## config.mk

```make
export PLATFORM = ihp-sg13g2
export DESIGN_NAME = freq_meter
export DESIGN_NICKNAME = d
export VERILOG_FILES = /design/src/rtl/freq_meter.sv
export SDC_FILE = /design/constraint.sdc
export NUM_CORES = 1
export LEC_CHECK = 0
export ABC_AREA = 1
export BUFFER_PORTS_ARGS = -buffer_cell sg13g2_buf_4
export CAP_MARGIN = 15
export CORE_UTILIZATION = 35
export CTS_CLUSTER_DIAMETER = 150
export CTS_CLUSTER_SIZE = 4
export DETAILED_ROUTE_END_ITERATION = 8
export PLACE_DENSITY = 0.64
export SYNTH_ARGS = -nofsm -noshare
export SYNTH_HDL_FRONTEND = slang
export SYNTH_SLANG_ARGS = --single-unit
```

## constraint.sdc

```tcl
create_clock -name clk_in -period 2.3 [get_ports clk_in]
set_input_delay 0.115 -clock clk_in [delete_from_list [all_inputs] [get_ports clk_in]]
set_output_delay 0.115 -clock clk_in [all_outputs]
set_load 0.01 [all_outputs]
```

## src/rtl/freq_meter.sv

```systemverilog
// freq_meter: counts rising edges of an asynchronous signal over a programmable clk_in window
module freq_meter #(
    parameter int CNT_W       = 16,
    parameter int GATE_W      = 16,
    parameter int SYNC_STAGES = 2
) (
    input  logic              clk_in,
    input  logic              reset,
    input  logic              sig_in,
    input  logic              start,
    input  logic [GATE_W-1:0] gate_len,
    output logic [CNT_W-1:0]  count_out,
    output logic              valid,
    output logic              busy,
    output logic              overflow
);
    typedef enum logic [1:0] {IDLE, MEASURE, DONE} state_t;
    state_t state, state_nxt;
    logic [SYNC_STAGES-1:0] sync;
    logic sync_prev, rise, accept, sat, ovf, ovf_nxt, enter_done;
    logic [GATE_W-1:0] gate_cnt;
    logic [CNT_W-1:0] edge_cnt, edge_nxt;

    assign rise       = sync[SYNC_STAGES-1] & ~sync_prev;
    assign accept     = state == IDLE && start;
    assign sat        = &edge_cnt;
    assign edge_nxt   = (state == MEASURE && rise && !sat) ? edge_cnt + CNT_W'(1) : edge_cnt;
    assign ovf_nxt    = ovf | (state == MEASURE && rise && sat);
    assign enter_done = state_nxt == DONE && state != DONE;

    always_ff @(posedge clk_in) begin
        if (reset) state <= IDLE;
        else state <= state_nxt;
    end

    always_comb begin
        state_nxt = state;
        if (accept) state_nxt = gate_len == '0 ? DONE : MEASURE;
        else if (state == MEASURE) state_nxt = gate_cnt == GATE_W'(1) ? DONE : MEASURE;
        else if (state != IDLE) state_nxt = IDLE;
        busy  = state == MEASURE;
        valid = state == DONE;
    end

    // a zero-length window publishes a clean zero rather than a stale edge count
    always_ff @(posedge clk_in) begin
        if (reset) begin
            sync      <= '0;
            sync_prev <= 1'b0;
            gate_cnt  <= '0;
            edge_cnt  <= '0;
            ovf       <= 1'b0;
            count_out <= '0;
            overflow  <= 1'b0;
        end else begin
            sync      <= {sync[SYNC_STAGES-2:0], sig_in};
            sync_prev <= sync[SYNC_STAGES-1];
            if (accept) begin
                gate_cnt <= gate_len;
                edge_cnt <= '0;
                ovf      <= 1'b0;
            end else if (state == MEASURE) begin
                gate_cnt <= gate_cnt - GATE_W'(1);
                edge_cnt <= edge_nxt;
                ovf      <= ovf_nxt;
            end
            if (enter_done) begin
                count_out <= accept ? '0 : edge_nxt;
                overflow  <= accept ? 1'b0 : ovf_nxt;
            end
        end
    end
endmodule

```

# After elaboration in Yosys (flattened, before gate mapping)

Index checks and enable logic that the tools add are counted.
W data, S select, Z words.

Logic and storage cells: 40
ROM bits: 0
Memories: 0
Output and inout bits: 19
Register bits: 55
Memory bits (writable): 0
Bits in latches: 0

Mux-type cells: 10
Equality and inequality tests: 5
Multiply operators: 0
$add $sub $neg: 2
Shifts and indexed selects: 0
Reduce and logical (&&, ||, !) cells: 12
Bitwise operators: 3
Order comparisons: 0
Divide/modulo/power cells: 0

Operators by type and width:

| operator                | number |
|---|---|
| $mux W16                | 4 |
| $add A16 B1 Y16 const B | 1 |
| $eq A16 B1 Y1 const B   | 1 |
| $logic_not A16 Y1       | 1 |
| $reduce_and A16 Y1      | 1 |
| $sub A16 B1 Y16 const B | 1 |
| $mux W2                 | 5 |
| $logic_and A1 B1 Y1     | 5 |
| $eq A2 B2 Y1 const B    | 2 |
| $reduce_bool A2 Y1      | 2 |
| $eq A2 B1 Y1 const B    | 1 |
| $logic_not A2 Y1        | 1 |
| $ne A2 B2 Y1 const B    | 1 |
| $reduce_or A2 Y1        | 1 |
| $and A1 B1 Y1           | 1 |
| $logic_not A1 Y1        | 1 |
| $mux W1                 | 1 |
| $not A1 Y1              | 1 |
| $or A1 B1 Y1            | 1 |

# Longest topological paths before layout

Gate-level depths: netlist (run 1).

Depth in word-level cells: 6
Depth in mapped cells: 11
Mapped depth without buffers: 11

# Worst setup path before layout (run 1)

OpenSTA, ideal clock, no wires.

Path type: reg-to-reg
From: reg gate_cnt[11]
To: reg count_out[0]
Data arrival time: 1.053 ns
Library setup time: 0.126 ns
Cell stages (with the launch flop): 10
Required time: 2.174 ns
Slack: 1.121 ns
Buffers on the path: 1
Cell sequence: dfrbpq_1 > nor2_2 > nand3b_1 > nor2_1 > nand4_1 > nor2_2 > nor2b_2 > buf_8 > nand2_1 > a21oi_1

Cells in the longest elaborated chain, start to end: 6

Ends and longest elaborated chain:

| item                     | RTL line | RTL |
|---|---|---|
| start: declaration       | 21       | `logic [GATE_W-1:0] gate_cnt;` |
| start signal: assignment | 59       | `gate_cnt <= gate_len;` |
| start signal: assignment | 63       | `gate_cnt <= gate_cnt - GATE_W'(1);` |
| $eq A16 B1 Y1            | 39       | `else if (state == MEASURE) state_nxt = gate_cnt == GATE_W'(1) ? DONE : MEASURE;` |
| $mux W2 (2 in a row)     | 39       |  |
| $mux W2                  | 38       | `if (accept) state_nxt = gate_len == '0 ? DONE : MEASURE;` |
| $eq A2 B2 Y1             | 29       | `assign enter_done = state_nxt == DONE && state != DONE;` |
| $logic_and A1 B1 Y1      | 29       |  |
| end signal: assignment   | 68       | `count_out <= accept ? '0 : edge_nxt;` |
| end: declaration         | 12       | `output logic [CNT_W-1:0] count_out,` |

Every way passes these cells.
A chain may end at the register's enable or synchronous reset.

# Worst setup path after layout (run 1)

From: reg state[0]
To: reg count_out[6]

Cells in the longest elaborated chain, start to end: 6
Elaborated cells on any way between the ends: 14

Ends and longest elaborated chain:

| item                     | RTL line | RTL |
|---|---|---|
| start: declaration       | 18       | `state_t state, state_nxt;` |
| start signal: assignment | 33       | `else state <= state_nxt;` |
| $reduce_bool A2 Y1       | 40       | `else if (state != IDLE) state_nxt = IDLE;` |
| $mux W2                  | 40       |  |
| $mux W2                  | 39       |  |
| $mux W2                  | 38       |  |
| $eq A2 B2 Y1             | 29       |  |
| $logic_and A1 B1 Y1      | 29       |  |

Several ways; a longest one is shown, not always the timed one.

==> metrics.yaml, run 1 <==
clock_network:
  cts_max_path_buffers: 2
  cts_buffers: 9
  postCtsHoldBufs: 0
  htreeDepth: 3
  cts_root_buf: "buf_4"
  cts_setup_buffers: 0
  clk_pin_slew_ps: 50
  cts_sinks: 55
  cts_tree: "built"
  clkLatencyLatePin_ps: 240
  cts_resized: 0
setup_path:
  end_kind: "flop"
  critPathSlowestCell: "nand3b_1"
  path_cells: "inv_2 > nor2_2 > nand3b_1 > nor3_2 > nand3_1 > nand2_1 > nand3_1 > a21oi_1"
  critical_path_buf_inv_count: 1
  worstPathMaxFanout: 8
  max_stage_delay_ps: 330
  cpLargestDelayFamily: "simple AND/OR/NAND/NOR gates"
  crit_top_cell: "nand3_1"
  cp.depth: 8
  cp_data_required_time_ps: 2410
  worstRegToRegCells: 8
  critical_path_class: "flop to flop"
  cp.arrival_ps: 1710
  start_kind: "flop"
sta:
  max_freq_mhz: 626
  finalCritPeriodShare: 0.695
  finalSetupViolations: 0
  tightest_slew_ps: 317
  fanout_violations: 0
  relSlewSlack: 0.874
  rsz0062_at_grt: "no"
  timing_hold_violations_final: 0
  hold-worst-slack_ps: 43.2
  period_minus_slack_ps: 1600
  slew_viol_final: 0
  skew_ps: 7.21
  timing.final.ws_setup_ps: 702
  fin_setup_tns_ps: 0
synthesis:
  ys_ff_latch: 55
  yosysSeqAreaShare: 0.516
  synth_top_area_share: 0.516
  yosysWarnings: 1
  synth_area_leaders: "dfrbpq_1 (52%), nand2_1 (8.1%), a21oi_1 (6.6%)"
  syn_avg_cell_area_um2: 15.4
  synthDistinctLibCells: 30
  synth_cells: 339
  netlist_area_um2: 5220
  yosys.area.top_type: "dfrbpq_1"
global_route:
  gr-total-overflow: 0
  grt_first_pass_wirelength_mm: 15.4
  antenna_found_initial: 0
  grt_pass1_vias: 2525
  grt_use_total: 0.0553
  grt_max_degree: 9
floorplan:
  die_w_um: 157
  ios: 39
  design.core.area_um2: 14200
  start_util: 0.367
  dieArea_um2: 24700
  tapCellCount: 0
  die_y_um: 157
  row_count: 31
pwr:
  power.density_nw_per_um2: 299
  pwr-share-clk: 0.182
  pwr-share-comb: 0.103
  power.internal_mw: 1.55
  finalPower_mw: 1.89
  p_sw_uw: 338
  leakagePower_nw: 512
  seqPwrFrac: 0.715
  p_sw_frac: 0.179
  vdd_drop_max_mv: 4.24
outcome:
  outcome: "finished, final reports clean"
cells_and_area:
  area_growth_syn_to_layout_pct: 21.0
  multi_input_area_um2: 2230
  fin_nets: 468
  fillers: 902
  diodes: 0
  seq_area_um2: 2690
  drive_gt1_frac: 0.143
route:
  antenna_left: 0
  drt_wl_total_mm: 9.40
  avgViaCountPerCell: 5.37
  drt_pass1_iterations: 4
  drc: 0
  first_iter_violations: 178
  wl_per_cell_um: 21.0
  vias: 2400
placement:
  pre_cts_ws_ps: 723
  finalWeightedCongestion: 0.459
  port_buffers: 38
  dp_hpwl_mm: 7.62
worst_hold_path:
  hold_path_class: "primary input to flop"
  hold_path_depth: 2
flow_run:
  maxCapViolCount: 0
-- path summary, 6_finish.rpt --
kind	start	end	slack, ps
max	state[0]	count_out[6]	700
min reg2reg	sync[0]	sync[1]	270
max reg2reg	state[0]	count_out[6]	700
min	reset	gate_cnt[11]	40
-- registers in the layout (all words and copies together), names as in the netlist --
name,count
ovf,1
sync,2
overflow,1
gate_cnt,16
edge_cnt,16
state,2
count_out,16
sync_prev,1
-- layout by cell type, fill, tap and decap left out, drive strengths merged --
cell          n
a22oi         6
nor3          6
nand3b        5
nor2         23
nor2b         9
o21ai         8
tiehi        55
nor4          9
inv          33
dfrbpq       55
buf          63
dlygate4sd3   1
or2           1
a21o          3
nand2        61
nand2b       18
and2          9
xor2          3
nand4         5
xnor2         2
a221oi        3
nand3        23
a21oi        38
and3          8
-- through the flow --
| step | cells | cell area, um2 | util |
|---|---|---|---|
| after CTS | 446 | 6310 | 0.443 |
| after floorplan | 393 | 5620 | - |
| after global routing | 447 | 6320 | 0.444 |
| after detailed placement | 436 | 6170 | 0.434 |
| after global placement | 436 | 6170 | 0.434 |
| final | 447 | 6320 | 0.444 |
-- cells by family after synthesis --
kind of cell | Yosys count | share of synthesized area
xor gates and xnor gates | 5 | 0.0139
DFF | 55 | 0.516
other | 1 | 0.00139
AOI/OAI and AO/OA | 58 | 0.108
buffers and inverters | 43 | 0.0559
and+or+nand+nor | 177 | 0.305
-- power by group through the flow --
stage	Clock, mW	Combinational, mW	Sequential (mW)
2_1_floorplan	0	0.134	1.37
3_3_place_gp	0	0.190	1.37
3_5_place_dp	0	0.191	1.37
4_1_cts	0.360	0.192	1.35
5_1_grt	0.396	0.222	1.35
6_report	0.345	0.195	1.35
-- worst register-to-register path, stage delays in order, from the launching register on --
cell,delay [ps]
dfrbpq_1,200
inv_2,40
nor2_2,170
nand3b_1,330
nor3_2,260
nand3_1,180
nand2_1,80
nand3_1,120
a21oi_1,100
-- synthesized netlist by cell type --
library cell and number:
a221oi_1 3, a21oi_1 38, nand3_1 23, nand2b_2 1, and3_1 8, nand3b_1 5, nand2_1 58, nand2b_1 17
inv_2 3, buf_1 9, nor2b_2 1, o21ai_1 8, nor4_1 9, dfrbpq_1 55, a21o_1 3, and2_1 9
nor2_2 5, tiehi 1, xor2_1 3, nor2_1 18, a22oi_1 6, nand2_2 3, or2_1 1, buf_8 2
nor3_1 2, nor3_2 4, inv_1 29, nand4_1 5, nor2b_1 8, xnor2_1 2
-- layer usage --
metal	routed length (um)	GRT usage	share of wire	vias up
Metal1	-	-	-	1333
Metal2	4780	0.133	0.51	1037
Metal5	6	0	0.00064	-
Metal3	4380	0.0921	0.47	27
Metal4	235	0	0.025	3
-- area by class of cell --
| type | count | area share |
|---|---|---|
| flip-flops and latches | 55 | 0.426 |
| multi-input cells | 240 | 0.353 |
| repair buffers | 55 | 0.108 |
| tie cells | 55 | 0.0631 |
| inverters | 32 | 0.0284 |
| clock buffers | 9 | 0.0207 |
| clock inverters | 1 | 0.000861 |
(Power assumes the default switching activity.)
==> run 2: changes to the inputs <==
==> constraint.sdc (replaced) <==
create_clock -name clk_in -period 1.5 [get_ports clk_in]
set_input_delay 0.075 -clock clk_in [delete_from_list [all_inputs] [get_ports clk_in]]
set_output_delay 0.075 -clock clk_in [all_outputs]
set_load 0.01 [all_outputs]
==> run 2 against run 1 <==
Effect of this change:
- setup slack worse by 560 ps
- global-route usage increased by 0.21 points
- sequential power rose by 54%
- core utilization is 0.74 points higher
==> metrics.yaml, run 2 (same netlist as run 1, synthesis figures left out) <==
placement:
  finalWeightedCongestion: 0.459  # about the same
  post_dp_cell_area_um2: 6250  # was 6170 um2
  pre_cts_ws_ps: 103  # was 723 ps
  dp_hpwl_mm: 7.90  # was 7.62 mm
  port_buffers: 38  # unchanged
pwr:
  leakagePower_nw: 512  # about the same
  vdd_drop_max_mv: 5.38  # was 4.24 mV
  power.density_nw_per_um2: 459  # was 299 nW/um2
cells_and_area:
  fillers: 875  # was 902
  fin_nets: 479  # was 468
  mostFrequentLayoutCell: "nand2_1"  # unchanged
  diodes: 0  # unchanged
  layout_common_cells: "nand2_1 (58), dfrbpq_1 (55), tiehi (55), buf_4 (49), a21oi_1 (38)"  # was nand2_1 (58), dfrbpq_1 (55), tiehi (55), buf_4 (47), a21oi_1 (38)
  area_growth_syn_to_layout_pct: 23.1  # was 21.0%
  top_regs: "count_out (16), edge_cnt (16), gate_cnt (16)"  # unchanged
  drive_gt1_frac: 0.151  # was 0.143
  fin_area_um2: 6430  # was 6320 um2
clock_network:
  cts_tree: "built"  # unchanged
  clkLatencyLatePin_ps: 240  # about the same
  htreeDepth: 3  # unchanged
  cts_buffers: 9  # unchanged
  cts_root_buf: "buf_4"  # unchanged
  clk_pin_slew_ps: 50  # about the same
  cts_sinks: 55  # unchanged
  cts_max_path_buffers: 2  # unchanged
setup_path:
  worstPathMaxFanout: 6  # was 8
  cp_data_required_time_ps: 1600  # was 2410 ps
  max_stage_delay_ps: 260  # was 330 ps
  critPathSlowestCell: "nor3_2"  # was nand3b_1
  critical_path_buf_inv_count: 1  # unchanged
  crit_top_cell: "nand3_1"  # unchanged
  cpLargestDelayFamily: "simple AND/OR/NAND/NOR gates"  # unchanged
  path_cells: "inv_2 > nor2_2 > nand3b_1 > nor3_2 > nand3_1 > nand2_1 > nand3_1 > a21oi_1"  # unchanged
  cp.arrival_ps: 1460  # was 1710 ps
  end_kind: "flop"  # unchanged
  start_kind: "flop"  # unchanged
  critical_path_class: "flop to flop"  # unchanged
sta:
  fin_setup_tns_ps: 0  # unchanged
  fanout_violations: 0  # unchanged
  skew_ps: 9.16  # was 7.21 ps
  tightest_slew_ps: 317  # about the same
  timing_hold_violations_final: 0  # unchanged
  rsz0062_at_grt: "no"  # unchanged
  period_minus_slack_ps: 1350  # was 1600 ps
  relSlewSlack: 0.873  # was 0.874
  finalCritPeriodShare: 0.903  # was 0.695
  hold-worst-slack_ps: 58.4  # was 43.2 ps
  max_freq_mhz: 738  # was 626 MHz
  slew_viol_final: 0  # unchanged
  finalSetupViolations: 0  # unchanged
  timing.final.ws_setup_ps: 146  # was 702 ps
route:
  first_iter_violations: 197  # was 178
  drt_wl_total_mm: 9.77  # was 9.40 mm
  drc: 0  # unchanged
  vias: 2490  # was 2400
  antenna_left: 0  # unchanged
  drt-metal2-wl_mm: 5.17  # was 4.78 mm
  wl_metal4_um: 185  # was 235 um
  avgViaCountPerCell: 5.44  # was 5.37
  drt_pass1_iterations: 4  # unchanged
  wl_per_cell_um: 21.3  # was 21.0 um
  wl_metal3_mm: 4.42  # was 4.38 mm
floorplan:
  ios: 39  # unchanged
  row_count: 31  # unchanged
  die_w_um: 157  # unchanged
  tapCellCount: 0  # unchanged
  start_util: 0.367  # unchanged
  design.core.area_um2: 14200  # unchanged
  die_y_um: 157  # unchanged
  dieArea_um2: 24700  # unchanged
flow_run:
  maxCapViolCount: 0  # unchanged
global_route:
  gr-total-overflow: 0  # unchanged
  antenna_found_initial: 0  # unchanged
  grt_pass1_vias: 2633  # was 2525
  grt_use_total: 0.0574  # was 0.0553
  grt_first_pass_wirelength_mm: 16.1  # was 15.4 mm
  grt_max_degree: 9  # unchanged
worst_hold_path:
  hold_path_class: "primary input to flop"  # unchanged
outcome:
  outcome: "finished, final reports clean"  # unchanged
run 2: cell types whose count changed in the layout (fill, tap and decap cells not counted):
cell	before	now
nor3_2	4	5
buf_1	16	23
buf_4	47	49
nor3_1	2	1
buf_2	0	2
run 2: repair_timing:
action	4_1_cts	5_1_grt
gates resized for setup	0	2
hold buffers	1	0
setup buffers	0	2
hold endpoints to repair	1	0
setup endpoints to repair	0	15
run 2: worst paths after layout:
check             cells past startpoint    startpoint  slack [ps]            to
hold reg to reg                       1       sync[0]         260       sync[1]
setup / recovery                      8      state[0]         150  count_out[7]
setup reg to reg                      8      state[0]         150  count_out[7]
hold / removal                        3  gate_len[10]          60  gate_cnt[10]
run 2: where the power goes:
group	switching, mW	internal [mW]
Clock	0.320	0.224
Sequential	0.0303	2.05
Combinational	0.197	0.133
run 2: worst reg2reg max path: stages, from the launching register on:
cell and delay (ps):
dfrbpq_1 210, inv_2 40, nor2_2 50, nand3b_1 220, nor3_2 260, nand3_1 190, nand2_1 80, nand3_1 80
a21oi_1 80
run 2: metrics by stage:
| stage | instances | power (mW) | utilization |
|---|---|---|---|
| after global placement | 445 | 2.41 | 0.439 |
| after global routing | 458 | 3.07 | 0.452 |
| final | 458 | 2.95 | 0.452 |
| after floorplan | 393 | 2.30 | - |
| after CTS | 456 | 2.95 | 0.450 |
| after detailed placement | 445 | 2.41 | 0.439 |
run 2: final cells by class:
cell class | count | area, um2 | share of cell area
clock inverter | 1 | 5.44 | 0.000847
inverter | 32 | 180 | 0.0279
sequential | 55 | 2690 | 0.419
clock buffer | 9 | 131 | 0.0203
tie | 55 | 399 | 0.0621
multi-input combinational | 240 | 2240 | 0.348
timing repair buffer | 66 | 782 | 0.122
run 2: routing by layer:
layer,global-route usage,part of all wire,vias up
Metal4,0,0.019,2
Metal2,0.141,0.53,1090
Metal5,0,0.00031,-
Metal3,0.0933,0.45,36
Metal1,-,-,1362
